$ cat src/rtl/mem_arbiter_if.sv
// Bundle of the fetch port, load/store port and unified memory bus around mem_arbiter.
// The arbiter uses the slave view; requesters and memory models use the master view.
interface mem_arbiter_if;
  logic        if_req;
  logic [31:0] if_addr;
  logic        if_ready;
  logic [31:0] if_rdata;
  logic        if_err;

  logic        ls_req;
  logic        ls_we;
  logic [31:0] ls_addr;
  logic [31:0] ls_wdata;
  logic        ls_ready;
  logic [31:0] ls_rdata;
  logic        ls_err;

  logic [31:0] mem_A;
  logic [31:0] mem_WD;
  logic        mem_WE;
  logic [31:0] mem_RD;

  modport slave (
    input  if_req, if_addr, ls_req, ls_we, ls_addr, ls_wdata, mem_RD,
    output if_ready, if_rdata, if_err, ls_ready, ls_rdata, ls_err,
           mem_A, mem_WD, mem_WE
  );

  modport master (
    output if_req, if_addr, ls_req, ls_we, ls_addr, ls_wdata, mem_RD,
    input  if_ready, if_rdata, if_err, ls_ready, ls_rdata, ls_err,
           mem_A, mem_WD, mem_WE
  );
endinterface

$ cat src/rtl/mem_arbiter.sv
// Shares one unified memory between the fetch and load/store paths: one access at a
// time in a fixed IDLE/GRANT/RESP slot, with a wait counter that keeps fetch from starving.
module mem_arbiter #(
  parameter int MEM_WORDS = 1000,
  parameter int DATA_BASE = 2000,
  parameter int MAX_WAIT  = 4
) (
  input  logic         clk,
  input  logic         rst,
  mem_arbiter_if.slave bus,
  output logic         busy
);

  typedef enum logic [1:0] {IDLE, GRANT, RESP} state_t;

  localparam logic [31:0] ADDR_LIMIT = 32'(4 * MEM_WORDS);
  localparam logic [31:0] DATA_START = 32'(DATA_BASE);
  localparam logic [3:0]  WAIT_MAX   = 4'(MAX_WAIT);

  state_t      state;
  state_t      state_nxt;
  logic [3:0]  wait_cnt;
  logic [31:0] lat_addr;
  logic [31:0] lat_wdata;
  logic        lat_we;
  logic        lat_fault;
  logic        owner_ls;
  logic [31:0] if_rdata_q;
  logic [31:0] ls_rdata_q;

  logic        any_req;
  logic        pick_ls;
  logic [31:0] sel_addr;
  logic        sel_we;
  logic        sel_fault;
  logic [31:0] grant_rdata;

  // LS wins a contested slot until IF has been passed over MAX_WAIT times in a row.
  always_comb begin
    any_req   = bus.if_req | bus.ls_req;
    pick_ls   = bus.ls_req & (~bus.if_req | (wait_cnt < WAIT_MAX));
    sel_addr  = pick_ls ? bus.ls_addr : bus.if_addr;
    sel_we    = pick_ls & bus.ls_we;
    sel_fault = (sel_addr[1:0] != 2'b00) ||
                (sel_addr >= ADDR_LIMIT) ||
                (sel_we && (sel_addr < DATA_START));
  end

  always_ff @(posedge clk) begin
    if (rst) begin
      state <= IDLE;
    end else begin
      state <= state_nxt;
    end
  end

  always_comb begin
    state_nxt = state;
    case (state)
      IDLE:    if (any_req) state_nxt = GRANT;
      GRANT:   state_nxt = RESP;
      RESP:    state_nxt = IDLE;
      default: state_nxt = IDLE;
    endcase
  end

  // Stores and faulted accesses return zero instead of whatever the memory drives.
  assign grant_rdata = (lat_fault | lat_we) ? 32'h0 : bus.mem_RD;

  always_ff @(posedge clk) begin
    if (rst) begin
      wait_cnt   <= 4'd0;
      lat_addr   <= 32'h0;
      lat_wdata  <= 32'h0;
      lat_we     <= 1'b0;
      lat_fault  <= 1'b0;
      owner_ls   <= 1'b0;
      if_rdata_q <= 32'h0;
      ls_rdata_q <= 32'h0;
    end else begin
      case (state)
        IDLE: begin
          if (any_req) begin
            owner_ls  <= pick_ls;
            lat_addr  <= sel_addr;
            lat_wdata <= pick_ls ? bus.ls_wdata : 32'h0;
            lat_we    <= sel_we;
            lat_fault <= sel_fault;
            // A contested LS win can only occur below WAIT_MAX, so the increment saturates there.
            if (!pick_ls) begin
              wait_cnt <= 4'd0;
            end else if (bus.if_req && (wait_cnt < WAIT_MAX)) begin
              wait_cnt <= wait_cnt + 4'd1;
            end
          end
        end
        GRANT: begin
          if (owner_ls) begin
            ls_rdata_q <= grant_rdata;
          end else begin
            if_rdata_q <= grant_rdata;
          end
        end
        default: begin
        end
      endcase
    end
  end

  // A reset landing on the GRANT edge must never commit the write.
  always_comb begin
    bus.mem_A    = 32'h0;
    bus.mem_WD   = 32'h0;
    bus.mem_WE   = 1'b0;
    bus.if_ready = 1'b0;
    bus.if_err   = 1'b0;
    bus.if_rdata = 32'h0;
    bus.ls_ready = 1'b0;
    bus.ls_err   = 1'b0;
    bus.ls_rdata = 32'h0;
    busy         = (state != IDLE);
    case (state)
      GRANT: begin
        bus.mem_A  = lat_addr;
        bus.mem_WD = lat_wdata;
        bus.mem_WE = lat_we & ~lat_fault & ~rst;
      end
      RESP: begin
        if (owner_ls) begin
          bus.ls_ready = 1'b1;
          bus.ls_err   = lat_fault;
          bus.ls_rdata = ls_rdata_q;
        end else begin
          bus.if_ready = 1'b1;
          bus.if_err   = lat_fault;
          bus.if_rdata = if_rdata_q;
        end
      end
      default: begin
      end
    endcase
  end

endmodule

$ cat src/flat_wrapper.sv
// flat-port wrapper written by rule: the top's interface ports become plain ports
module mem_arbiter_flat 
#(
  parameter int MEM_WORDS = 1000,
  parameter int DATA_BASE = 2000,
  parameter int MAX_WAIT  = 4
)
  (clk, rst, busy, bus_if_req, bus_if_addr, bus_ls_req, bus_ls_we, bus_ls_addr, bus_ls_wdata, bus_mem_RD, bus_if_ready, bus_if_rdata, bus_if_err, bus_ls_ready, bus_ls_rdata, bus_ls_err, bus_mem_A, bus_mem_WD, bus_mem_WE);
  mem_arbiter_if bus_i ();
  input  logic clk;
  input  logic rst;
  output logic busy;
  input wire logic [$bits(bus_i.if_req)-1:0] bus_if_req;
  input wire logic [$bits(bus_i.if_addr)-1:0] bus_if_addr;
  input wire logic [$bits(bus_i.ls_req)-1:0] bus_ls_req;
  input wire logic [$bits(bus_i.ls_we)-1:0] bus_ls_we;
  input wire logic [$bits(bus_i.ls_addr)-1:0] bus_ls_addr;
  input wire logic [$bits(bus_i.ls_wdata)-1:0] bus_ls_wdata;
  input wire logic [$bits(bus_i.mem_RD)-1:0] bus_mem_RD;
  output wire logic [$bits(bus_i.if_ready)-1:0] bus_if_ready;
  output wire logic [$bits(bus_i.if_rdata)-1:0] bus_if_rdata;
  output wire logic [$bits(bus_i.if_err)-1:0] bus_if_err;
  output wire logic [$bits(bus_i.ls_ready)-1:0] bus_ls_ready;
  output wire logic [$bits(bus_i.ls_rdata)-1:0] bus_ls_rdata;
  output wire logic [$bits(bus_i.ls_err)-1:0] bus_ls_err;
  output wire logic [$bits(bus_i.mem_A)-1:0] bus_mem_A;
  output wire logic [$bits(bus_i.mem_WD)-1:0] bus_mem_WD;
  output wire logic [$bits(bus_i.mem_WE)-1:0] bus_mem_WE;
  assign bus_i.if_req = bus_if_req;
  assign bus_i.if_addr = bus_if_addr;
  assign bus_i.ls_req = bus_ls_req;
  assign bus_i.ls_we = bus_ls_we;
  assign bus_i.ls_addr = bus_ls_addr;
  assign bus_i.ls_wdata = bus_ls_wdata;
  assign bus_i.mem_RD = bus_mem_RD;
  assign bus_if_ready = bus_i.if_ready;
  assign bus_if_rdata = bus_i.if_rdata;
  assign bus_if_err = bus_i.if_err;
  assign bus_ls_ready = bus_i.ls_ready;
  assign bus_ls_rdata = bus_i.ls_rdata;
  assign bus_ls_err = bus_i.ls_err;
  assign bus_mem_A = bus_i.mem_A;
  assign bus_mem_WD = bus_i.mem_WD;
  assign bus_mem_WE = bus_i.mem_WE;
  mem_arbiter #(.MEM_WORDS(MEM_WORDS), .DATA_BASE(DATA_BASE), .MAX_WAIT(MAX_WAIT)) u_core (.clk(clk), .rst(rst), .bus(bus_i), .busy(busy));
endmodule
$ cat config.mk
export PLATFORM = asap7
export DESIGN_NAME = mem_arbiter_flat
export DESIGN_NICKNAME = d
export VERILOG_FILES = /design/src/rtl/mem_arbiter_if.sv /design/src/rtl/mem_arbiter.sv /design/src/flat_wrapper.sv
export SDC_FILE = /design/constraint.sdc
export NUM_CORES = 1
export LEC_CHECK = 0
export ABC_AREA = 1
export BUFFER_PORTS_ARGS = -buffer_cell BUFx2_ASAP7_75t_R
export CORE_UTILIZATION = 56
export CORNER = BC
export CTS_CLUSTER_DIAMETER = 15
export CTS_CLUSTER_SIZE = 28
export DETAILED_ROUTE_END_ITERATION = 16
export GPL_ROUTABILITY_DRIVEN = 1
export GPL_TIMING_DRIVEN = 0
export PLACE_DENSITY_LB_ADDON = 0.12
export SYNTH_ARGS = -nofsm -noshare
export SYNTH_HDL_FRONTEND = slang
export SYNTH_SLANG_ARGS = --single-unit
$ cat constraint.sdc
# times in ps, capacitances in fF
create_clock -name clk -period 320 [get_ports clk]
set_input_delay 96 -clock clk [delete_from_list [all_inputs] [get_ports clk]]
set_output_delay 96 -clock clk [all_outputs]
set_load 5 [all_outputs]
After elaboration in Yosys (flattened, before gate mapping). Index checks and enable logic that the tools add are counted.

Bits in registers: 137. Bits of input ports: 133. Logic and storage cells: 61.

Add/subtract/negate cells: 1. Magnitude comparators: 3. Equality and inequality tests: 4. Multiplexer cells: 22. Bitwise operators: 11. Reduce and logical (&&, ||, !) cells: 11.

Operators with widths (number): 32-bit 2-to-1 mux (9); 32-bit by 12-bit >= comparator with 1-bit output (second input constant) (1); 32-bit by 11-bit less-than comparator with 1-bit output (second input constant) (1); 1-bit 2-to-1 mux (9); 4-bit 2-to-1 mux (2); 2-bit AND reduction (3); 4-bit by 1-bit adder with 4-bit output (second input constant) (1); 1-bit AND (4); 4-bit by 3-bit less-than comparator with 1-bit output (second input constant) (1); 1-bit NOT (4); 2-bit case mux with 2 select lines (1); 2-bit nonzero test (2); 1-bit bitwise OR (3); 3-bit AND reduction (1); 2-bit by 1-bit equality test with 1-bit output (second input constant) (1); 2-bit equality test (second input constant) (1); 1-bit logical AND (2); 2-bit logical NOT (1); 1-bit logical OR (2); 2-bit 2-to-1 mux (1); 2-bit by 1-bit inequality test with 1-bit output (second input constant) (1); 2-bit inequality test (second input constant) (1).

Longest topological paths before layout. Gate-level depths: netlist of run 1.

Word-level depth: 7. Depth in mapped cells: 11.

Least setup slack after synthesis of run 1. No wires, ideal clock.

Path type: input to output. Start: input port rst. End: output port bus_mem_WE. Data arrival time: 183.4 ps. Required time: 224.0 ps. Setup slack: 40.6 ps. Stages on the path: 4. Path buffers: 1. Path through: INVx1 BUFx2 AND3x1 AND3x1.

Word-level cells in the longest chain between the ends: 3.

Ends and longest elaborated chain: start: declaration (line flat_wrapper.sv:11) `input logic rst;`; 1-bit NOT (line mem_arbiter.sv:126) `bus.mem_WE = lat_we & ~lat_fault & ~rst;`; 1-bit AND (line mem_arbiter.sv:126); 1-bit 2-to-1 mux (line mem_arbiter.sv:122) `case (state)`; end: declaration (line flat_wrapper.sv:28) `output wire logic [$bits(bus_i.mem_WE)-1:0] bus_mem_WE;`.

No other way between the ends.

Worst setup path in the final report of run 1. Same ends and word-level chain as after synthesis.

==> impl_metrics.py, run 1 <==
metrics = {
    "timing": {
        "setup_ws_ps": 8.43,
        "rsz0062_at_grt": "yes",
        "clock_skew_ps": 4.64,
        "setup_viol": 0,
        "period_minus_slack_ps": 312,
        "slew_headroom_pct": 74.4,
        "fmaxAchievable_ghz": 3.21,
        "report.final.hold_viol_count": 0,
        "drv_slew": 0,
        "worst_pin_slew_ps": 82.0,
        "period_share_pct": 97.4,
    },
    "synthesis": {
        "synthCells": 865,
        "synth_compound_area_share_pct": 25.7,
        "ys_ff_latch": 137,
        "synth_cell_types": 24,
        "synthXorXnorAreaFrac_pct": 0,
        "synth_area_um2": 100,
        "synth_warnings": 1,
        "synthAdderAreaFrac_pct": 0,
        "avgSynthCellArea_um2": 0.116,
        "synth-seq-area-share_pct": 39.8,
        "syn_nets": 998,
        "yosys.area_share.simple_pct": 21.2,
        "synth_comb_area_leader": "compound AO/OA/AOI/OAI gates",
    },
    "clock_tree": {
        "clock_latency_ps": 63,
        "cts_buffers": 17,
        "postCtsHoldBufs": 0,
        "clk_pin_slew_worst_paths_ps": 11,
        "cts-root-buf": "BUFx4",
        "cts_max_level": 4,
        "clockBufferDepth": 2,
        "cts_tree": "built",
        "clkSinkCount": 137,
    },
    "finish": {
        "antenna_cells": 0,
        "area.growth.synth_to_final_pct": 28.9,
        "finish.utilization_pct": 73.3,
        "drive_gt1_share_pct": 44.2,
        "nNetsFinal": 1286,
        "fill_cells": 978,
    },
    "global_routing": {
        "grt_pass1_vias": 8096,
        "grt_overflow": 0,
        "grt_pass1_wl_um": 3820,
        "grt_max_degree": 17,
        "globalRouteTotalUtil_pct": 12.8,
    },
    "route": {
        "first_iter_violations": 259,
        "ant_nets": 0,
        "drt-pass1-iter-count": 4,
        "drc": 0,
        "num_vias": 8609,
        "wl_per_cell_um": 1.98,
        "wl_m4_um": 340,
        "wl_m2_um": 815,
        "viasPerCell": 6.81,
        "wirelength_um": 2500,
        "top_layer_used": "M5",
        "m3_length_um": 1180,
    },
    "die": {
        "io_pins": 267,
        "die_h_um": 15.4,
        "die-area_um2": 237,
        "start_util_pct": 56.8,
        "std_cell_rows": 49,
        "coreArea_um2": 176,
        "die_w_um": 15.4,
    },
    "pwr": {
        "finalPower_uw": 1840,
        "p_switching_uw": 504,
        "power_density_mw_per_mm2": 14200,
        "p_leak_uw": 0.0830,
        "p_int_uw": 1340,
        "p_comb_share_pct": 18.8,
        "p_sw_share_pct": 27.4,
        "ir_drop_v": 0.00523,
        "power_frac_clock_pct": 41.1,
        "pwr-share-seq_pct": 40.1,
    },
    "placement": {
        "gp_congestion": 0.604,
        "pre_cts_ws_ps": 3.39,
        "port_buffers": 266,
        "dp_hpwl_um": 1960,
    },
    "worst_setup_path": {
        "worstPathRequired_ps": 224,
        "crit_fanout": 10,
        "end_kind": "output port",
        "cp-start-kind": "primary input",
        "path_class": "in2out",
        "cp.arrival_ps": 216,
    },
    "worst_hold_path": {
        "hold_class": "reg2reg",
    },
    "job": {
        "maxCapViolations": 0,
    },
    "status": {
        "status": "finished clean",
    },
}
## critical path, cell delays in order
cell and delay, ps:
BUFx2 15, INVx1 17, BUFx3 24, AND3x1 23
AND3x1 18, BUFx2 20
## placed cells by master, fill, tap and decap left out, drive strengths merged, types with 4 or more instances in the layout
master,n
BUF,361
INV,191
DFFHQN,137
AND3,74
NAND2,72
AND2,70
AO21,68
OA211,65
AO32,50
OAI21,33
NOR2,13
AO22,11
AOI21,5
OR2,4
## timing repair
action / CTS / global route
pin swaps: 0 / 0
resized for setup: 3 / 10
setup buffers: 2 / 1
setup endpoints to repair: 118 / 100
## cell usage after synthesis
| cell | instances | area, µm² |
|---|---|---|
| INVx1 | 183 | 8.00 |
| DFFHQNx1 | 137 | 39.9 |
| AND3x1 | 74 | 6.47 |
| NAND2x1 | 72 | 6.30 |
| AND2x2 | 70 | 6.12 |
| AO21x1 | 68 | 5.95 |
| OA211x2 | 65 | 7.58 |
| BUFx2 | 60 | 4.37 |
| AO32x1 | 50 | 5.83 |
| OAI21x1 | 33 | 3.85 |
| NOR2x1 | 13 | 1.14 |
| AO22x1 | 11 | 1.44 |
| AOI21x1 | 5 | 0.583 |
| BUFx3 | 5 | 0.437 |
| OR2x2 | 4 | 0.350 |
| BUFx6f | 3 | 0.437 |
| NAND3x1 | 2 | 0.321 |
| NOR3x1 | 2 | 0.321 |
| OA21x2 | 2 | 0.204 |
| OAI22x1 | 2 | 0.292 |
| AND4x1 | 1 | 0.102 |
| INVx2 | 1 | 0.0583 |
| INVx3 | 1 | 0.0729 |
| OR4x1 | 1 | 0.102 |
## per-stage QoR
step	TNS (ps)	cell area, µm²	std cells	hold WS, ps
3_5_place_dp	0	123	1229	35.8
2_1_floorplan	0	100	865	34.9
3_3_place_gp	0	123	1229	35.9
5_1_grt	-0.846	129	1264	38.2
6_report	0	129	1264	36.8
4_1_cts	0	129	1263	36.8
## cell type report
| type | count | area (µm²) | area share (%) |
|---|---|---|---|
| timing repair buffer | 269 | 19.7 | 15.2 |
| tap | 98 | 2.86 | 2.21 |
| inverter | 185 | 8.14 | 6.29 |
| multi-input combinational | 475 | 47.0 | 36.3 |
| clock buffer | 24 | 5.09 | 3.94 |
| sequential | 137 | 40.0 | 30.9 |
| buffer | 68 | 5.39 | 4.17 |
| clock inverter | 8 | 1.22 | 0.947 |
## logic make-up after synthesis
logic type	Yosys count
flops	137
simple gates	239
buf+inv	253
compound gates	236
## state kept, by name, indices dropped and copies added, names as in the netlist
name and cells:
u_core.ls_rdata_q 32, u_core.state 2, u_core.owner_ls 1, u_core.wait_cnt 4, u_core.if_rdata_q 32, u_core.lat_addr 32
u_core.lat_fault 1, u_core.lat_wdata 32, u_core.lat_we 1
## metal layers
| metal | track usage, % | vias up |
|---|---|---|
| M6 | 0 | 0 |
| M5 | 5.24 | 0 |
| M1 | - | 3425 |
| M3 | 25.5 | 643 |
| M7 | 0 | - |
| M4 | 6.01 | 176 |
| M2 | 26.1 | 4365 |
## power by group through the flow
stage / logic [µW] / registers, µW / clock network, µW
3_5_place_dp: 340 / 759 / 0
3_3_place_gp: 338 / 758 / 0
5_1_grt: 361 / 740 / 780
6_report: 346 / 739 / 757
4_1_cts: 343 / 739 / 760
2_1_floorplan: 254 / 757 / 0
## final timing paths
kind,start,end,slack (ps),cells after the start
setup / recovery,rst,bus_mem_WE,8,6
hold / removal,u_core.lat_addr[26],u_core.lat_addr[26],37,1
setup reg to reg,u_core.state[0],u_core.lat_wdata[31],104,7
hold reg to reg,u_core.lat_addr[26],u_core.lat_addr[26],37,1
(Power assumes the default switching activity.)
==> run 2, diff against run 1 <==
--- a/config.mk
+++ b/config.mk
@@ -15,6 +15,7 @@
 export GPL_ROUTABILITY_DRIVEN = 1
 export GPL_TIMING_DRIVEN = 0
 export PLACE_DENSITY_LB_ADDON = 0.12
+export RECOVER_POWER = 100
 export SYNTH_ARGS = -nofsm -noshare
 export SYNTH_HDL_FRONTEND = slang
 export SYNTH_SLANG_ARGS = --single-unit
==> impl_metrics.py, run 2 (synthesized netlist as in run 1, its figures left out) <==
metrics = {
    "finish": {
        "regArea_um2": 40.0,
        "area.growth.synth_to_final_pct": 28.9,
        "antenna_cells": 0,
        "multiInputGateArea_um2": 47.0,
        "nNetsFinal": 1286,
        "mostFrequentLayoutCells": "BUFx2 (319), INVx1 (183), DFFHQNx1 (136)",
        "drive_gt1_share_pct": 44.2,
        "fin_cells": 1264,
        "layout_commonest_cell": "BUFx2",
        "fill_cells": 977,
        "finish.utilization_pct": 73.3,
    },
    "timing": {
        "drv_slew": 0,
        "report.final.hold_viol_count": 0,
        "period_minus_slack_ps": 312,
        "setup_viol": 0,
        "period_share_pct": 97.4,
        "worst_pin_slew_ps": 82.0,
        "whs_ps": 36.8,
        "rsz0062_at_grt": "yes",
        "slew_headroom_pct": 74.4,
        "clock_skew_ps": 4.64,
        "timing.setup.tns_ps": 0,
        "fmaxAchievable_ghz": 3.21,
    },
    "worst_setup_path": {
        "crit_family": "buffers and inverters",
        "r2r-end": "u_core.lat_wdata[31]",
        "path_buf_inv": 4,
        "path_class": "in2out",
        "worstPathRequired_ps": 224,
        "cp.arrival_ps": 216,
        "crit_fanout": 10,
        "r2r_start": "u_core.state[0]",
        "rr_worst_depth": 7,
        "r2r_slack_ps": 102,
        "end_kind": "output port",
        "crit_slowest_cell": "BUFx3",
        "max_stage_delay_ps": 24,
        "crit_chain": "BUFx2, INVx1, BUFx3, AND3x1, AND3x1, BUFx2",
        "path_depth": 6,
        "cp-start-kind": "primary input",
    },
    "clock_tree": {
        "cts_max_level": 4,
        "postCtsHoldBufs": 0,
        "cts_buffers": 17,
        "clkSinkCount": 137,
        "clock_latency_ps": 63,
        "cts-root-buf": "BUFx4",
        "clockBufferDepth": 2,
        "cts_tree": "built",
        "clk_pin_slew_worst_paths_ps": 11,
    },
    "global_routing": {
        "globalRouteTotalUtil_pct": 12.8,
        "grt_max_degree": 17,
        "grt_overflow": 0,
        "grt_pass1_wl_um": 3820,
        "grt.busiest_layer": "M2",
        "grt_util_m2_pct": 26.1,
        "grt_pass1_vias": 8096,
        "grtUsagem3_pct": 25.5,
        "use_m4_pct": 6.01,
    },
    "pwr": {
        "p_int_uw": 1340,
        "p_leak_uw": 0.0829,
        "p_switching_uw": 504,
        "power_density_mw_per_mm2": 14200,
        "pwr-share-seq_pct": 40.1,
        "finalPower_uw": 1840,
        "p_comb_share_pct": 18.8,
        "power_frac_clock_pct": 41.1,
        "ir_drop_v": 0.00523,
        "p_sw_share_pct": 27.4,
    },
    "placement": {
        "gp_congestion": 0.604,
        "port_buffers": 266,
        "dp.cells": 1229,
        "dp_hpwl_um": 1960,
    },
    "die": {
        "coreArea_um2": 176,
        "die_h_um": 15.4,
        "start_util_pct": 56.8,
        "io_pins": 267,
        "die_w_um": 15.4,
        "std_cell_rows": 49,
        "die-area_um2": 237,
    },
    "route": {
        "ant_nets": 0,
        "wl_m2_um": 815,
        "first_iter_violations": 259,
        "drc": 0,
        "drt-pass1-iter-count": 4,
        "wl_per_cell_um": 1.98,
        "viasPerCell": 6.81,
        "wirelength_um": 2500,
        "num_vias": 8609,
        "wl_m4_um": 340,
        "m3_length_um": 1180,
    },
    "worst_hold_path": {
        "holdPathStages": 1,
        "hold_path.startpoint": "u_core.lat_addr[26]",
        "hold_class": "reg2reg",
        "min_to": "u_core.lat_addr[26]",
    },
    "job": {
        "maxCapViolations": 0,
    },
    "status": {
        "status": "finished clean",
    },
}
[run 2: what timing repair did]
| action | CTS | global route |
|---|---|---|
| setup buffers | 2 | 1 |
| endpoints found under the setup margin | 118 | 100 |
| resized for setup | 3 | 10 |
[run 2: final cells by class]
cell class                      count  area share, %
Timing Repair Buffer              269           15.2
Clock buffer                       24           3.94
Inverter                          185           6.29
Buffer                             68           4.17
Sequential cell                   137           30.9
Multi-Input combinational cell    475           36.3
Tap cell                           98           2.21
Clock inverter                      8          0.947
[run 2: through the flow]
stage	worst slack [ps]	cell area [µm²]
2_1_floorplan	40.6	100
3_3_place_gp	4.28	123
3_5_place_dp	3.39	123
4_1_cts	2.00	129
5_1_grt	-0.846	129
6_report	8.43	129
[run 2: how the worst max path moves through the flow]
| stage | start | endpoint | slack [ps] |
|---|---|---|---|
| after floorplan | rst | bus_mem_WE | 41 |
| after global placement | rst | bus_mem_WE | 4 |
| after detailed placement | rst | bus_mem_WE | 3 |
| after CTS | u_core.state[1] | bus_ls_rdata[5] | 2 |
| after global routing | u_core.state[1] | bus_ls_rdata[5] | -0.8 |
| final | rst | bus_mem_WE | 8 |
[run 2: routing by layer]
metal  vias to the layer above  share of wire (%)
M5                           0                6.5
M3                         643                 47
M6                           0                  0
M1                        3425                  -
M2                        4365                 33
M7                           -                  0
M4                         176                 14
[run 2: power groups by stage]
stage	Combinational, µW	Clock, µW	Sequential (µW)
after floorplan	254	0	757
after global placement	338	0	758
after detailed placement	340	0	759
after CTS	343	760	739
after global routing	361	780	740
final	346	757	739
==> run 3, diff against run 2 <==
--- a/config.mk
+++ b/config.mk
@@ -16,6 +16,8 @@
 export GPL_TIMING_DRIVEN = 0
 export PLACE_DENSITY_LB_ADDON = 0.12
 export RECOVER_POWER = 100
+export SETUP_SLACK_MARGIN = 20.0
 export SYNTH_ARGS = -nofsm -noshare
 export SYNTH_HDL_FRONTEND = slang
 export SYNTH_SLANG_ARGS = --single-unit
+export TNS_END_PERCENT = 100
==> impl_metrics.py, run 3 (synthesized netlist as in run 1, its figures left out) <==
metrics = {
    "global_routing": {
        "grt_max_degree": 17,
        "grt_overflow": 0,
        "use_m4_pct": 6.01,
        "grtUsagem3_pct": 25.8,
        "grt_pass1_wl_um": 3830,
        "grt.busiest_layer": "M2",
        "grt_util_m2_pct": 26.0,
        "grt_pass1_vias": 8143,
        "globalRouteTotalUtil_pct": 12.9,
    },
    "worst_setup_path": {
        "r2r-end": "u_core.lat_fault",
        "crit_fanout": 10,
        "cp.arrival_ps": 214,
        "cp-start-kind": "primary input",
        "cp_common_cell": "BUFx2",
        "max_stage_delay_ps": 25,
        "end_kind": "output port",
        "r2r_slack_ps": 81,
        "path_buf_inv": 4,
        "rr_worst_depth": 11,
        "crit_chain": "BUFx2, INVx3, BUFx2, AND3x1, AND3x1, BUFx2",
        "worstPathRequired_ps": 224,
        "crit_slowest_cell": "BUFx2",
        "crit_family": "buffers and inverters",
        "path_class": "in2out",
        "r2r_start": "u_core.wait_cnt[3]",
    },
    "placement": {
        "gp_congestion": 0.604,
        "post_dp_cell_area_um2": 123,
        "port_buffers": 266,
        "dp_hpwl_um": 1960,
        "pre_cts_ws_ps": 3.39,
    },
    "route": {
        "viasPerCell": 6.87,
        "num_vias": 8706,
        "drt-pass1-iter-count": 4,
        "wl_per_cell_um": 2.01,
        "ant_nets": 0,
        "drc": 0,
        "wirelength_um": 2550,
        "first_iter_violations": 262,
    },
    "clock_tree": {
        "cts_buffers": 17,
        "postCtsHoldBufs": 0,
        "cts_max_level": 4,
        "cts-root-buf": "BUFx4",
        "clk_pin_slew_worst_paths_ps": 11,
        "clkSinkCount": 137,
        "clock_latency_ps": 62,
        "clockBufferDepth": 2,
        "cts_tree": "built",
    },
    "worst_hold_path": {
        "holdPathStages": 1,
        "min_to": "u_core.lat_addr[26]",
        "hold_path.startpoint": "u_core.lat_addr[26]",
        "hold_class": "reg2reg",
    },
    "finish": {
        "drive_gt1_share_pct": 44.3,
        "finish.utilization_pct": 74.5,
        "nNetsFinal": 1289,
        "antenna_cells": 0,
        "design_area_um2": 131,
        "area.growth.synth_to_final_pct": 31.0,
        "mostFrequentLayoutCells": "BUFx2 (311), INVx1 (182), DFFHQNx1 (137)",
        "layout_commonest_cell": "BUFx2",
    },
    "die": {
        "io_pins": 267,
        "coreArea_um2": 176,
        "start_util_pct": 56.8,
        "die_w_um": 15.4,
        "std_cell_rows": 49,
        "die-area_um2": 237,
        "die_h_um": 15.4,
    },
    "pwr": {
        "p_leak_uw": 0.0861,
        "ir_drop_v": 0.00522,
        "power_density_mw_per_mm2": 14100,
        "finalPower_uw": 1850,
    },
    "timing": {
        "report.final.hold_viol_count": 0,
        "fmaxAchievable_ghz": 3.22,
        "setup_ws_ps": 9.82,
        "rsz0062_at_grt": "yes",
        "period_minus_slack_ps": 310,
        "slew_headroom_pct": 72.3,
        "drv_slew": 0,
        "worst_pin_slew_ps": 88.6,
        "timing.setup.tns_ps": 0,
        "period_share_pct": 96.9,
        "clock_skew_ps": 3.91,
        "setup_viol": 0,
    },
    "status": {
        "status": "finished clean",
    },
    "job": {
        "maxCapViolations": 0,
    },
}
==> run 3: changes by cell type in the layout (fill, tap and decap cells not counted), moves of 2 or more <==
cell | previous run | this run
AND3x4 | 0 | 2
AND3x2 | 2 | 0
BUFx6f | 3 | 17
AND2x4 | 0 | 12
BUFx2 | 319 | 311
AND2x2 | 70 | 58
BUFx3 | 17 | 13
==> run 3: timing repair <==
item | in CTS | in global routing
endpoints found under the setup margin | 123 | 123
gates cloned | 0 | 2
resized for setup | 69 | 60
setup buffers | 3 | 1
==> run 3: cell type report <==
| cell class | instances | area (µm²) |
|---|---|---|
| clock inverters | 8 | 1.22 |
| repair buffers | 272 | 20.7 |
| fillers | 978 | 45.0 |
| plain buffers | 68 | 5.57 |
| well taps | 98 | 2.86 |
| flip-flops and latches | 137 | 39.9 |
| multi-input cells | 475 | 47.9 |
| inverters | 185 | 8.15 |
| clock buffers | 24 | 5.09 |
==> run 3: per-stage QoR <==
stage | instances | hold WS (ps)
2_1_floorplan | 865 | 34.9
3_3_place_gp | 1229 | 35.9
3_5_place_dp | 1229 | 35.8
4_1_cts | 1264 | 36.8
5_1_grt | 1267 | 38.2
6_report | 1267 | 36.9
==> run 3: routing by layer <==
metal	vias to the layer above	wire length [µm]
M5	0	166
M3	651	1220
M2	4441	825
M7	-	0
M6	0	0
M4	183	336
M1	3431	-
==> run 3: where the power goes <==
| part | total [µW] | switching [µW] | internal [µW] |
|---|---|---|---|
| sequential | 739 | 16.6 | 722 |
| clock | 758 | 291 | 467 |
| combinational | 350 | 200 | 150 |
| total | 1850 | 507 | 1340 |
==> run 3: worst register-to-register path: stages (launching register included) <==
cell,delay [ps]
DFFHQNx1,45
NAND2x1,16
AOI21x1,9
BUFx2,32
BUFx2,37
NAND2x1,19
OAI21x1,14
NAND2x1,15
NOR3x1,12
NAND2x1,13
NOR2x1,9
AOI21x1,9
==> run 3: how the worst max path moves through the flow <==
stage | depth (start not counted) | endpoint | slack (ps) | start
after floorplan | 4 | bus_mem_WE | 41 | rst
after global placement | 6 | bus_mem_WE | 4 | rst
after detailed placement | 6 | bus_mem_WE | 3 | rst
after CTS | 5 | bus_if_rdata[18] | 16 | u_core.state[1]
after global routing | 5 | bus_mem_A[28] | 6 | u_core.state[0]
final | 6 | bus_mem_WE | 10 | rst
